--- src/rtl/adder8.sv ---
// rtl/adder8.sv - registered WIDTH-bit add/subtract with carry, overflow and zero flags, 1-cycle latency
module adder8 #(
    parameter int WIDTH  = 8,
    parameter bit SUB_EN = 1'b1
) (
    input  logic             clk,
    input  logic             rst,
    input  logic             in_valid,
    input  logic [WIDTH-1:0] a,
    input  logic [WIDTH-1:0] b,
    input  logic             cin,
    input  logic             sub,
    output logic [WIDTH:0]   sum,
    output logic             out_valid,
    output logic             ovf,
    output logic             zero
);

    logic             do_sub;
    logic [WIDTH-1:0] b_eff;
    logic [WIDTH:0]   sum_next;
    logic             ovf_next;
    logic             zero_next;

    // Subtraction is a + ~b + cin, so cin=1 gives a-b and sum[WIDTH] reads as NOT-borrow.
    always_comb begin
        do_sub    = SUB_EN && sub;
        b_eff     = do_sub ? ~b : b;
        sum_next  = {1'b0, a} + {1'b0, b_eff} + {{WIDTH{1'b0}}, cin};
        ovf_next  = (a[WIDTH-1] == b_eff[WIDTH-1]) && (sum_next[WIDTH-1] != a[WIDTH-1]);
        zero_next = (sum_next[WIDTH-1:0] == '0);
    end

    // Result registers load only on an accepted input, so idle-cycle inputs never reach the outputs.
    always_ff @(posedge clk or posedge rst) begin
        if (rst) begin
            sum       <= '0;
            out_valid <= 1'b0;
            ovf       <= 1'b0;
            zero      <= 1'b0;
        end else begin
            out_valid <= in_valid;
            if (in_valid) begin
                sum  <= sum_next;
                ovf  <= ovf_next;
                zero <= zero_next;
            end
        end
    end

endmodule

--- config.mk ---
export PLATFORM = ihp-sg13g2
export DESIGN_NAME = adder8
export DESIGN_NICKNAME = d
export VERILOG_FILES = /design/src/rtl/adder8.sv
export SDC_FILE = /design/constraint.sdc
export NUM_CORES = 1
export LEC_CHECK = 0
export ABC_AREA = 1
export BUFFER_PORTS_ARGS = -buffer_cell sg13g2_buf_1
export CORE_AREA = 18 18 81 84
export DETAILED_ROUTE_END_ITERATION = 7
export DIE_AREA = 0 0 99 102
export PLACE_DENSITY = 0.68
export SLEW_MARGIN = 20
export SYNTH_ARGS = -nofsm -noshare
export SYNTH_HDL_FRONTEND = slang
export SYNTH_SLANG_ARGS = --single-unit
--- constraint.sdc ---
create_clock -name clk -period 1.8 [get_ports clk]
set_clock_uncertainty 0.2 [all_clocks]
set_input_delay 0.27 -clock clk [delete_from_list [all_inputs] [get_ports clk]]
set_output_delay 0.27 -clock clk [all_outputs]
set_load 0.005 [all_outputs]
==> metrics.txt, run 1 <==
# TYPE chip_impl_metric gauge
chip_impl_info{name="status",value="complete, no violations"} 1
chip_impl_metric{name="final_design_area_no_fill",unit="sq um"} 1802
chip_impl_metric{name="grt-ovfl-total",unit=""} 0
chip_impl_metric{name="antenna_cells",unit=""} 0
chip_impl_metric{name="fraction_of_layout_instances_using_a_drive_strength_above_1",unit=""} 0.1329
chip_impl_metric{name="post-route-drc-count",unit=""} 0
chip_impl_info{name="timing.setup.critical_path_class",value="in2reg"} 1
chip_impl_metric{name="synth-seq-cells",unit=""} 12
chip_impl_metric{name="drv_fanout",unit=""} 0
chip_impl_metric{name="maximum_clock_rate",unit="MHz"} 604.4
chip_impl_metric{name="routedWlPerCell",unit="microns"} 18.64
chip_impl_metric{name="synth.top_cell.area_share",unit=""} 0.3807
chip_impl_metric{name="dr_total_vias",unit=""} 657
chip_impl_metric{name="seq_area_frac_synth",unit=""} 0.3807
chip_impl_metric{name="antenna_found_initial",unit=""} 0
chip_impl_metric{name="cts_setup_buffers",unit=""} 0
chip_impl_metric{name="drt-pass1-iter-count",unit=""} 4
chip_impl_metric{name="avgSynthCellArea",unit="sq um"} 14.99
chip_impl_metric{name="tapCellCount",unit=""} 0
chip_impl_metric{name="power.density_cell_area",unit="nW/um^2"} 407.6
chip_impl_metric{name="largest_net_degree_at_the_start_of_global_routing",unit=""} 8
chip_impl_metric{name="io_pins",unit=""} 33
chip_impl_metric{name="synthCells",unit=""} 103
chip_impl_metric{name="syn2layout_area_growth",unit="%"} 16.69
chip_impl_metric{name="floorplan.initialDensity",unit=""} 0.3851
chip_impl_info{name="cts.root.buffer_cell",value="sg13g2_buf_2"} 1
chip_impl_metric{name="layout_min_cycle_time",unit="ns"} 1.655
chip_impl_metric{name="distinct_cell_type_count_after_synthesis",unit=""} 17
chip_impl_metric{name="detailroute.wirelength.metal3",unit="mm"} 1.085
chip_impl_metric{name="wirelength_metal2",unit="mm"} 1.573
chip_impl_metric{name="layout.area.seq",unit="sq um"} 587.9
chip_impl_metric{name="count_of_clock_tree_sinks",unit=""} 12
chip_impl_metric{name="detail_route.vias_per_cell",unit=""} 4.594
chip_impl_metric{name="num-fill-cells",unit=""} 270
chip_impl_metric{name="finalSetupTns",unit="ns"} 0
chip_impl_metric{name="place.detailed.hpwl",unit="mm"} 2.333
chip_impl_metric{name="core_area",unit="sq um"} 4010
chip_impl_metric{name="r2r_slack",unit="ns"} 1.17
chip_impl_metric{name="timing.final.max_slew_violations",unit=""} 0
chip_impl_metric{name="ctsLongestPathBuffers",unit=""} 2
chip_impl_metric{name="postCtsHoldBufs",unit=""} 0
chip_impl_metric{name="placed_inst_area",unit="sq um"} 1773
chip_impl_metric{name="synthesis.nets",unit=""} 124
chip_impl_info{name="worst_r2r_endpoint",value="sum[4]$_DFFE_PP0P_"} 1
chip_impl_metric{name="metal4_length",unit="microns"} 6
chip_impl_metric{name="path_clk_slew",unit="ns"} 0.06
chip_impl_info{name="tritoncts",value="built"} 1
chip_impl_metric{name="leakage",unit="nW"} 141.4
chip_impl_metric{name="timing.final.hold_violations",unit=""} 0
chip_impl_metric{name="synth.yosys.warnings",unit=""} 1
chip_impl_metric{name="dieArea",unit="sq um"} 10100
chip_impl_metric{name="slew_headroom",unit=""} 0.9180
chip_impl_metric{name="cts_buffers",unit=""} 3
chip_impl_metric{name="grt_util_all_layers",unit=""} 0.03838
chip_impl_metric{name="io_buffer_count",unit=""} 32
chip_impl_metric{name="critical_path_fanouts_max",unit=""} 4
chip_impl_metric{name="chipWidth",unit="microns"} 99
chip_impl_info{name="netlist.top_cell.by_area",value="sg13g2_dfrbpq_1"} 1
chip_impl_metric{name="timing.reg2reg.worst_path_depth",unit=""} 1
chip_impl_metric{name="grt_first_pass_wirelength",unit="mm"} 4.298
chip_impl_info{name="hold_wc_path_type",value="reg2reg"} 1
chip_impl_metric{name="synthesis.area",unit="sq um"} 1544
chip_impl_metric{name="gp_congestion",unit=""} 0.4729
chip_impl_metric{name="finish.net_count",unit=""} 166
chip_impl_metric{name="totalWireLength",unit="mm"} 2.665
chip_impl_info{name="r2r-start",value="sum[4]$_DFFE_PP0P_"} 1
chip_impl_metric{name="worstPathArrival",unit="ns"} 1.51
chip_impl_metric{name="antenna_left",unit=""} 0
chip_impl_metric{name="hold_ws",unit="ns"} 0.09977
chip_impl_metric{name="cap_violations",unit=""} 0
chip_impl_info{name="timing.critical_path.from_type",value="primary input"} 1
chip_impl_info{name="critical_path.startpoint",value="sub"} 1
chip_impl_metric{name="placementRows",unit=""} 17
chip_impl_info{name="crit_path_capture",value="zero$_DFFE_PP0P_"} 1
chip_impl_metric{name="report.final.setup_viol",unit=""} 0
chip_impl_metric{name="cts.htree.levels",unit=""} 1
chip_impl_metric{name="drt_iter0_markers",unit=""} 10
chip_impl_metric{name="multi_input_comb_area",unit="sq um"} 831.0
chip_impl_info{name="unrepaired_setup_endpoints_after_global_routing",value="no"} 1
chip_impl_metric{name="cp_data_required_time",unit="ns"} 1.66
chip_impl_metric{name="first_global_vias",unit=""} 737
chip_impl_metric{name="worst_slew_pin_slew",unit="ns"} 0.2057
chip_impl_metric{name="fp.dieH",unit="microns"} 102
chip_impl_info{name="yosys-top-cells-area",value="sg13g2_dfrbpq_1 38%, sg13g2_xor2_1 16%, sg13g2_nand2_2 9.2%"} 1
chip_impl_info{name="worst_setup_path_end_kind",value="flip-flop"} 1
chip_impl_metric{name="period_share",unit=""} 0.9192
chip_impl_metric{name="worst_ir_drop_vdd",unit="uV"} 1853
chip_impl_metric{name="clkLatencyLatePin",unit="ns"} 0.17
power by group:
group,total [W],switching [W],internal (W)
clock network,0.0000863,0.0000528,0.0000334
registers,0.000447,0.0000171,0.000430
logic,0.000201,0.000103,0.0000985
layer usage:
layer,global-route usage,up-vias,part of all wire
Metal1,-,402,-
Metal5,0,-,0
Metal4,0,0,0.0023
Metal3,0.05537,2,0.41
Metal2,0.1030,253,0.59
logic make-up after synthesis:
kind of cell	share of synthesized area
AO/OA/AOI/OAI	0.03993
XOR/XNOR	0.1974
buffers and inverters	0.08108
flip-flops	0.3807
multiplexers	0.04700
AND/OR/NAND/NOR	0.2538
layout by cell type, fill, tap and decap left out, types with 3 or more instances in the layout:
cell type        count
sg13g2_xnor2_1       4
sg13g2_a21oi_1       3
sg13g2_xor2_1       17
sg13g2_buf_1        38
sg13g2_nand2_2      13
sg13g2_mux2_1        4
sg13g2_nand3_1       5
sg13g2_buf_2         4
sg13g2_nand2_1      15
sg13g2_inv_1        13
sg13g2_nor2_1        9
sg13g2_dfrbpq_1     12
cells in the mapped netlist:
| master | number |
|---|---|
| sg13g2_xnor2_1 | 4 |
| sg13g2_a21oi_2 | 1 |
| sg13g2_nor2b_2 | 1 |
| sg13g2_buf_2 | 1 |
| sg13g2_nand3_1 | 5 |
| sg13g2_nand2_2 | 13 |
| sg13g2_o21ai_1 | 1 |
| sg13g2_mux2_1 | 4 |
| sg13g2_nand2_1 | 15 |
| sg13g2_inv_1 | 13 |
| sg13g2_buf_16 | 1 |
| sg13g2_xor2_1 | 17 |
| sg13g2_dfrbpq_1 | 12 |
| sg13g2_a22oi_1 | 1 |
| sg13g2_a21oi_1 | 3 |
| sg13g2_nor2_1 | 9 |
| sg13g2_nand2b_1 | 2 |
state kept, by name, indices dropped and copies added (netlist names):
name	cells
sum	9
out_valid	1
ovf	1
zero	1
critical path, stage by stage:
cell and delay (ns):
sg13g2_buf_1 0.12, sg13g2_xnor2_1 0.14, sg13g2_nand2_1 0.10, sg13g2_a21oi_2 0.08
sg13g2_o21ai_1 0.07, sg13g2_nand2_1 0.05, sg13g2_nand2_2 0.06, sg13g2_nand2_2 0.04
sg13g2_nand2_2 0.06, sg13g2_nand2_2 0.04, sg13g2_nand2_2 0.06, sg13g2_nand2_2 0.04
sg13g2_nand2_2 0.06, sg13g2_nand2_2 0.05, sg13g2_nand3_1 0.12, sg13g2_nand2_2 0.06
sg13g2_nand2_2 0.05, sg13g2_nand2_2 0.03
worst min-delay path by stage:
stage | slack [ns] | cells after the start | end | start
6_report | 0.1 | 2 | ovf$_DFFE_PP0P_ | ovf$_DFFE_PP0P_
4_1_cts | 0.10 | 2 | ovf$_DFFE_PP0P_ | ovf$_DFFE_PP0P_
3_3_place_gp | 0.08 | 2 | ovf$_DFFE_PP0P_ | ovf$_DFFE_PP0P_
2_1_floorplan | 0.08 | 2 | ovf$_DFFE_PP0P_ | ovf$_DFFE_PP0P_
3_5_place_dp | 0.08 | 2 | ovf$_DFFE_PP0P_ | ovf$_DFFE_PP0P_
5_1_grt | 0.13 | 2 | ovf$_DFFE_PP0P_ | ovf$_DFFE_PP0P_
what timing repair did:
item	4_1_cts	5_1_grt
endpoints found under the setup margin	0	1
gates resized for setup	0	1
endpoints found under the hold margin	0	0
final cells by class:
class	count	area share
clock buffers	3	0.01511
inverters	13	0.03927
multi-input cells	76	0.4612
flip-flops and latches	12	0.3263
repair buffers	39	0.1581
through the flow:
step | cells | utilization | power [W] | setup WS (ns)
floorplan | 103 | - | 0.0005884 | 0.1363
global placement | 140 | 0.4421 | 0.0006521 | -0.03142
detailed placement | 140 | 0.4421 | 0.0006600 | -0.07407
CTS | 143 | 0.4489 | 0.0007410 | 0.1004
global route | 143 | 0.4493 | 0.0007770 | 0.01093
finish | 143 | 0.4493 | 0.0007344 | 0.1455
Power figures use the tool's default switching activity.
==> inputs of run 2 (changes only) <==
ABC_AREA = 0   (was 1)
CORE_AREA = not set   (was 18 18 81 84)
CORE_UTILIZATION = 45   (was not set)
DIE_AREA = not set   (was 0 0 99 102)
PLACE_DENSITY = 0.71   (was 0.68)
==> metrics.txt, run 2 <==
# TYPE chip_impl_metric gauge
chip_impl_metric{name="chipWidth",unit="microns"} 106.7
chip_impl_metric{name="cts.htree.levels",unit=""} 1
chip_impl_metric{name="leakage",unit="nW"} 128.8
chip_impl_info{name="hold_wc_path_type",value="in2reg"} 1
chip_impl_metric{name="placementRows",unit=""} 18
chip_impl_metric{name="maximum_clock_rate",unit="MHz"} 583.2
chip_impl_metric{name="avgSynthCellArea",unit="sq um"} 13.01
chip_impl_info{name="timing.critical_path.from_type",value="primary input"} 1
chip_impl_metric{name="detail_route.vias_per_cell",unit=""} 5.619
chip_impl_metric{name="first_global_vias",unit=""} 1401
chip_impl_info{name="family_with_the_most_delay_on_the_worst_path",value="compound AO/OA/AOI/OAI gates"} 1
chip_impl_metric{name="worst_slew_pin_slew",unit="ns"} 0.2155
chip_impl_metric{name="place.detailed.hpwl",unit="mm"} 4.147
chip_impl_metric{name="totalWireLength",unit="mm"} 4.892
chip_impl_metric{name="fraction_of_layout_instances_using_a_drive_strength_above_1",unit=""} 0.07782
chip_impl_metric{name="cap_violations",unit=""} 0
chip_impl_metric{name="finish.net_count",unit=""} 280
chip_impl_metric{name="synthesis.nets",unit=""} 199
chip_impl_metric{name="post-route-drc-count",unit=""} 0
chip_impl_metric{name="tapCellCount",unit=""} 0
chip_impl_metric{name="path_clk_slew",unit="ns"} 0.04
chip_impl_metric{name="placed_inst_area",unit="sq um"} 2818
chip_impl_metric{name="distinct_cell_type_count_after_synthesis",unit=""} 29
chip_impl_info{name="holdCritStartpoint",value="in_valid"} 1
chip_impl_metric{name="antenna_cells",unit=""} 0
chip_impl_info{name="yosys-top-cells-area",value="sg13g2_dfrbpq_1 25%, sg13g2_xnor2_1 8.2%, sg13g2_o21ai_1 7.8%"} 1
chip_impl_metric{name="slew_headroom",unit=""} 0.9141
chip_impl_metric{name="io_pins",unit=""} 33
chip_impl_info{name="tritoncts",value="built"} 1
chip_impl_metric{name="floorplan.initialDensity",unit=""} 0.4790
chip_impl_info{name="r2r-start",value="zero$_DFFE_PP0P_"} 1
chip_impl_metric{name="synth.yosys.warnings",unit=""} 1
chip_impl_metric{name="drv_fanout",unit=""} 0
chip_impl_info{name="critical_path.startpoint",value="a[1]"} 1
chip_impl_info{name="post-synth-top-count-cell",value="sg13g2_o21ai_1"} 1
chip_impl_metric{name="peak_per_stage_delay_on_the_critical_path",unit="ns"} 0.17
chip_impl_metric{name="fp.dieH",unit="microns"} 106.7
chip_impl_metric{name="timing.final.max_slew_violations",unit=""} 0
chip_impl_info{name="crit_slowest_cell",value="sg13g2_o21ai_1"} 1
chip_impl_metric{name="layout_min_cycle_time",unit="ns"} 1.715
chip_impl_info{name="most_numerous_cell_on_the_critical_path",value="sg13g2_buf_1"} 1
chip_impl_metric{name="timing.final.hold_violations",unit=""} 0
chip_impl_metric{name="dr_total_vias",unit=""} 1444
chip_impl_metric{name="final_design_area_no_fill",unit="sq um"} 2957
chip_impl_metric{name="drt-pass1-iter-count",unit=""} 4
chip_impl_metric{name="largest_register_ff_count",unit=""} 9
chip_impl_info{name="worst_setup_path_end_kind",value="flip-flop"} 1
chip_impl_info{name="netlist.top_cell.by_area",value="sg13g2_dfrbpq_1"} 1
chip_impl_metric{name="largest_net_degree_at_the_start_of_global_routing",unit=""} 9
chip_impl_metric{name="clkLatencyLatePin",unit="ns"} 0.16
chip_impl_metric{name="synth.top_cell.area_share",unit=""} 0.2539
chip_impl_metric{name="core_area",unit="sq um"} 4834
chip_impl_metric{name="worstPathArrival",unit="ns"} 1.57
chip_impl_metric{name="seq_area_frac_synth",unit=""} 0.2539
chip_impl_metric{name="finalSetupTns",unit="ns"} 0
chip_impl_info{name="cp_cell_sequence",value="buf_1, a21oi_1, a22oi_1, buf_1, o21ai_1, xor2_1, a221oi_1, or3_1, nor4_2, a21o_1"} 1
chip_impl_metric{name="routedWlPerCell",unit="microns"} 19.04
chip_impl_metric{name="ctsLongestPathBuffers",unit=""} 2
chip_impl_metric{name="report.final.setup_viol",unit=""} 0
chip_impl_metric{name="antenna_found_initial",unit=""} 0
chip_impl_metric{name="drt_iter0_markers",unit=""} 121
chip_impl_metric{name="power.density_cell_area",unit="nW/um^2"} 287.1
chip_impl_metric{name="worst_ir_drop_vdd",unit="uV"} 1312
chip_impl_info{name="timing.setup.critical_path_class",value="in2reg"} 1
chip_impl_metric{name="synthesis.area",unit="sq um"} 2315
chip_impl_info{name="cts.root.buffer_cell",value="sg13g2_buf_4"} 1
chip_impl_metric{name="cp_data_required_time",unit="ns"} 1.65
chip_impl_metric{name="multi_input_comb_area",unit="sq um"} 1626
chip_impl_metric{name="synthCells",unit=""} 178
chip_impl_metric{name="gp_congestion",unit=""} 0.5005
chip_impl_metric{name="grt_util_all_layers",unit=""} 0.05903
chip_impl_metric{name="critical_path_fanouts_max",unit=""} 5
chip_impl_metric{name="period_share",unit=""} 0.9526
chip_impl_metric{name="grt_first_pass_wirelength",unit="mm"} 7.797
chip_impl_info{name="commonest_cells_after_routing_fill_and_taps_aside",value="75 x sg13g2_buf_1, 20 x sg13g2_o21ai_1, 13 x sg13g2_xnor2_1"} 1
chip_impl_metric{name="cp_num_buf_inv",unit=""} 2
chip_impl_info{name="synthTopCellsByCount",value="20 x sg13g2_o21ai_1, 13 x sg13g2_xnor2_1, 12 x sg13g2_a21oi_1, 12 x sg13g2_dfrbpq_1"} 1
chip_impl_metric{name="io_buffer_count",unit=""} 32
chip_impl_metric{name="synth-seq-cells",unit=""} 12
chip_impl_metric{name="count_of_clock_tree_sinks",unit=""} 12
chip_impl_metric{name="syn2layout_area_growth",unit="%"} 27.74
chip_impl_metric{name="dieArea",unit="sq um"} 11390
chip_impl_metric{name="num-fill-cells",unit=""} 288
chip_impl_metric{name="layout.area.seq",unit="sq um"} 587.9
chip_impl_metric{name="hold_ws",unit="ns"} 0.07491
chip_impl_info{name="synth_flop_cell",value="sg13g2_dfrbpq_1"} 1
chip_impl_metric{name="placement.setup.worst_slack",unit="ns"} -0.1937
chip_impl_metric{name="antenna_left",unit=""} 0
chip_impl_info{name="unrepaired_setup_endpoints_after_global_routing",value="yes"} 1
chip_impl_info{name="status",value="complete, no violations"} 1
chip_impl_metric{name="post-route-worst-setup-slack",unit="ns"} 0.08527
chip_impl_metric{name="cts_buffers",unit=""} 3
chip_impl_info{name="largest_register",value="sum"} 1
chip_impl_metric{name="grt-ovfl-total",unit=""} 0
chip_impl_info{name="mostFrequentLayoutCell",value="sg13g2_buf_1"} 1
[run 2: power breakdown]
group	internal [W]	total (W)	switching [W]
combinational	0.000147	0.000304	0.000157
sequential	0.000421	0.000436	0.0000147
clock	0.0000611	0.000110	0.0000485
total	0.000629	0.000849	0.000220
[run 2: final timing paths]
kind / to / cells past startpoint / slack (ns)
worst max-delay path: zero$_DFFE_PP0P_ / 10 / 0.09
worst min-delay path: out_valid$_DFF_PP0_ / 1 / 0.07
worst max register to register: zero$_DFFE_PP0P_ / 2 / 1.12
worst min register to register: sum[8]$_DFFE_PP0P_ / 2 / 0.09
max in group asynchronous: sum[6]$_DFFE_PP0P_ / 3 / 0.93
min in group asynchronous: sum[2]$_DFFE_PP0P_ / 2 / 0.19
[run 2: kinds of logic (layout without fill, tap and decap cells)]
group           Yosys count  count (layout)  synth area share
buf+inv                  17              96           0.06740
xor+xnor                 20              20            0.1254
simple gates             82              82            0.3355
compound gates           42              42            0.1786
flops                    12              12            0.2539
mux                       5               5           0.03919
[run 2: metal layers]
metal	wire, microns	share of wire	GRT usage
Metal4	89	0.018	0
Metal5	0	0	0
Metal3	1970	0.40	0.08306
Metal2	2832	0.58	0.1628
[run 2: layout make-up]
| cell class | instances | area share |
|---|---|---|
| clock buffers | 3 | 0.01472 |
| flip-flops and latches | 12 | 0.1988 |
| repair buffers | 84 | 0.2202 |
| multi-input cells | 149 | 0.5497 |
| inverters | 9 | 0.01656 |
[run 2: timing repair]
item                       CTS  global route
pin swaps                    0            13
gates resized for setup      1            14
hold endpoints to repair     0             0
hold buffers                 0             0
setup buffers                0             1
setup endpoints to repair    1             6
[run 2: stage by stage]
stage	utilization	power, W	instances
6_report	0.6119	0.0008492	257
3_3_place_gp	0.5830	0.0007192	253
5_1_grt	0.6119	0.0009028	257
4_1_cts	0.5923	0.0008409	256
3_5_place_dp	0.5830	0.0007312	253
2_1_floorplan	-	0.0006173	178
==> inputs of run 3 (changes only) <==
CORE_MARGIN = 20   (was not set)
==> metrics.txt, run 3 (synthesized netlist as in run 2, its figures left out) <==
# TYPE chip_impl_metric gauge
chip_impl_metric{name="timing.final.max_slew_violations",unit=""} 0
chip_impl_metric{name="grt_first_pass_wirelength",unit="mm"} 7.560
chip_impl_metric{name="gp_congestion",unit=""} 0.5189
chip_impl_metric{name="antenna_found_initial",unit=""} 0
chip_impl_info{name="crit_slowest_cell",value="sg13g2_mux2_1"} 1
chip_impl_metric{name="num-fill-cells",unit=""} 298
chip_impl_info{name="mostFrequentLayoutCell",value="sg13g2_buf_1"} 1
chip_impl_metric{name="totalWireLength",unit="mm"} 4.789
chip_impl_metric{name="fin_cells",unit=""} 258
chip_impl_metric{name="clock_power_share",unit=""} 0.130
chip_impl_info{name="largest_register",value="sum"} 1
chip_impl_metric{name="power.density_cell_area",unit="nW/um^2"} 285.2
chip_impl_metric{name="power.share.sequential",unit=""} 0.513
chip_impl_metric{name="postCtsHoldBufs",unit=""} 0
chip_impl_metric{name="worstPathArrival",unit="ns"} 1.57
chip_impl_metric{name="antenna_left",unit=""} 0
chip_impl_metric{name="layout_min_cycle_time",unit="ns"} 1.717
chip_impl_metric{name="peak_per_stage_delay_on_the_critical_path",unit="ns"} 0.22
chip_impl_metric{name="maximum_clock_rate",unit="MHz"} 582.3
chip_impl_metric{name="report.final.setup_viol",unit=""} 0
chip_impl_metric{name="path_clk_slew",unit="ns"} 0.04
chip_impl_info{name="cts.root.buffer_cell",value="sg13g2_buf_4"} 1
chip_impl_metric{name="hold_ws",unit="ns"} 0.08837
chip_impl_metric{name="first_global_vias",unit=""} 1361
chip_impl_metric{name="netSwitchingPower",unit="W"} 0.0002175
chip_impl_metric{name="clkLatencyLatePin",unit="ns"} 0.17
chip_impl_metric{name="core_area",unit="sq um"} 4866
chip_impl_metric{name="fp.dieH",unit="microns"} 111.7
chip_impl_info{name="family_with_the_most_delay_on_the_worst_path",value="compound AO/OA/AOI/OAI gates"} 1
chip_impl_metric{name="leakage",unit="nW"} 128.1
chip_impl_metric{name="fraction_of_layout_instances_using_a_drive_strength_above_1",unit=""} 0.07364
chip_impl_metric{name="swShare",unit=""} 0.2562
chip_impl_info{name="status",value="complete, no violations"} 1
chip_impl_metric{name="detail_route.vias_per_cell",unit=""} 5.484
chip_impl_metric{name="post-route-drc-count",unit=""} 0
chip_impl_metric{name="placed_inst_area",unit="sq um"} 2829
chip_impl_metric{name="io_pins",unit=""} 33
chip_impl_metric{name="floorplan.initialDensity",unit=""} 0.4758
chip_impl_metric{name="grt-ovfl-total",unit=""} 0
chip_impl_metric{name="finish.net_count",unit=""} 281
chip_impl_metric{name="internal_power",unit="W"} 0.0006311
chip_impl_metric{name="period_share",unit=""} 0.9541
chip_impl_metric{name="slew_headroom",unit=""} 0.9097
chip_impl_info{name="cp_cell_sequence",value="buf_1, xnor2_1, mux2_1, a22oi_1, o21ai_1, buf_4, o21ai_1, nand4_1, xnor2_1, a21o_1"} 1
chip_impl_metric{name="final_design_area_no_fill",unit="sq um"} 2976
chip_impl_info{name="critical_path.startpoint",value="a[4]"} 1
chip_impl_info{name="timing.setup.critical_path_class",value="in2reg"} 1
chip_impl_metric{name="dieArea",unit="sq um"} 12480
chip_impl_metric{name="syn2layout_area_growth",unit="%"} 28.53
chip_impl_metric{name="worst_ir_drop_vdd",unit="uV"} 1150
chip_impl_metric{name="count_of_clock_tree_sinks",unit=""} 12
chip_impl_metric{name="worst_slew_pin_slew",unit="ns"} 0.2263
chip_impl_metric{name="routedWlPerCell",unit="microns"} 18.56
chip_impl_metric{name="drt-pass1-iter-count",unit=""} 4
chip_impl_metric{name="placed_cells_incl_taps",unit=""} 250
chip_impl_metric{name="ctsLongestPathBuffers",unit=""} 2
chip_impl_metric{name="cts_buffers",unit=""} 3
chip_impl_info{name="r2r-start",value="zero$_DFFE_PP0P_"} 1
chip_impl_metric{name="largest_net_degree_at_the_start_of_global_routing",unit=""} 9
chip_impl_metric{name="layout.area.seq",unit="sq um"} 587.9
chip_impl_metric{name="p_comb_frac",unit=""} 0.357
chip_impl_metric{name="drv_fanout",unit=""} 0
chip_impl_info{name="commonest_cells_after_routing_fill_and_taps_aside",value="76 x sg13g2_buf_1, 20 x sg13g2_o21ai_1, 13 x sg13g2_xnor2_1"} 1
chip_impl_info{name="timing.critical_path.from_type",value="primary input"} 1
chip_impl_info{name="tritoncts",value="built"} 1
chip_impl_metric{name="cts.htree.levels",unit=""} 1
chip_impl_info{name="holdCritStartpoint",value="sum[7]$_DFFE_PP0P_"} 1
chip_impl_info{name="worst_setup_path_end_kind",value="flip-flop"} 1
chip_impl_metric{name="critical_path_fanouts_max",unit=""} 8
chip_impl_metric{name="dr_total_vias",unit=""} 1415
chip_impl_metric{name="multi_input_comb_area",unit="sq um"} 1622
chip_impl_metric{name="drt_iter0_markers",unit=""} 93
chip_impl_metric{name="cp_data_required_time",unit="ns"} 1.65
chip_impl_metric{name="placementRows",unit=""} 18
chip_impl_info{name="hold_wc_path_type",value="reg2reg"} 1
chip_impl_metric{name="io_buffer_count",unit=""} 32
chip_impl_metric{name="chipWidth",unit="microns"} 111.7
chip_impl_metric{name="tapCellCount",unit=""} 0
chip_impl_metric{name="grt_util_all_layers",unit=""} 0.05192
chip_impl_metric{name="largest_register_ff_count",unit=""} 9
chip_impl_metric{name="antenna_cells",unit=""} 0
chip_impl_metric{name="place.detailed.hpwl",unit="mm"} 4.011
chip_impl_metric{name="timing.final.hold_violations",unit=""} 0
chip_impl_metric{name="cap_violations",unit=""} 0
chip_impl_metric{name="cp_num_buf_inv",unit=""} 2
[run 3: power by group through the flow]
stage          sequential (W)  combinational (W)  clock, W
6_report             0.000435           0.000303  0.000110
5_1_grt              0.000440           0.000339  0.000121
3_5_place_dp         0.000441           0.000289         0
3_3_place_gp         0.000439           0.000283         0
2_1_floorplan        0.000440           0.000178         0
4_1_cts              0.000437           0.000290  0.000112
[run 3: cell type report]
cell class              instances  area share
flip-flops and latches         12      0.1976
multi-input cells             149      0.5451
inverters                       9     0.01646
repair buffers                 85      0.2262
clock buffers                   3     0.01463
[run 3: worst reg2reg max path: stages, from the launching register on]
cell and delay (ns):
sg13g2_dfrbpq_1 0.19, sg13g2_nor2b_1 0.10, sg13g2_a21o_1 0.08
[run 3: worst paths after layout]
kind	end	slack, ns	depth (start not counted)
hold reg to reg	sum[7]$_DFFE_PP0P_	0.09	2
setup / recovery	zero$_DFFE_PP0P_	0.08	10
hold / removal	sum[7]$_DFFE_PP0P_	0.09	2
min in group asynchronous	sum[3]$_DFFE_PP0P_	0.18	2
max in group asynchronous	zero$_DFFE_PP0P_	0.93	3
setup reg to reg	zero$_DFFE_PP0P_	1.11	2
[run 3: through the flow]
stage / setup slack [ns] / TNS [ns] / total power, W / util
after floorplan: 0.009163 / 0 / 0.0006173 / -
after global placement: -0.06230 / -0.1692 / 0.0007218 / 0.5813
after detailed placement: -0.1337 / -0.4040 / 0.0007299 / 0.5813
after CTS: 0.03647 / 0 / 0.0008392 / 0.5902
after global routing: -0.02038 / -0.02038 / 0.0009004 / 0.6115
final: 0.08270 / 0 / 0.0008487 / 0.6115
[run 3: per-layer routing]
metal / track usage / routed length [microns]
Metal4: 0 / 75
Metal5: 0 / 0
Metal3: 0.07417 / 1961
Metal2: 0.1429 / 2752
[run 3: repair_timing]
action | in CTS | in global routing
setup endpoints to repair | 0 | 5
setup buffers | 0 | 5
resized for setup | 0 | 11
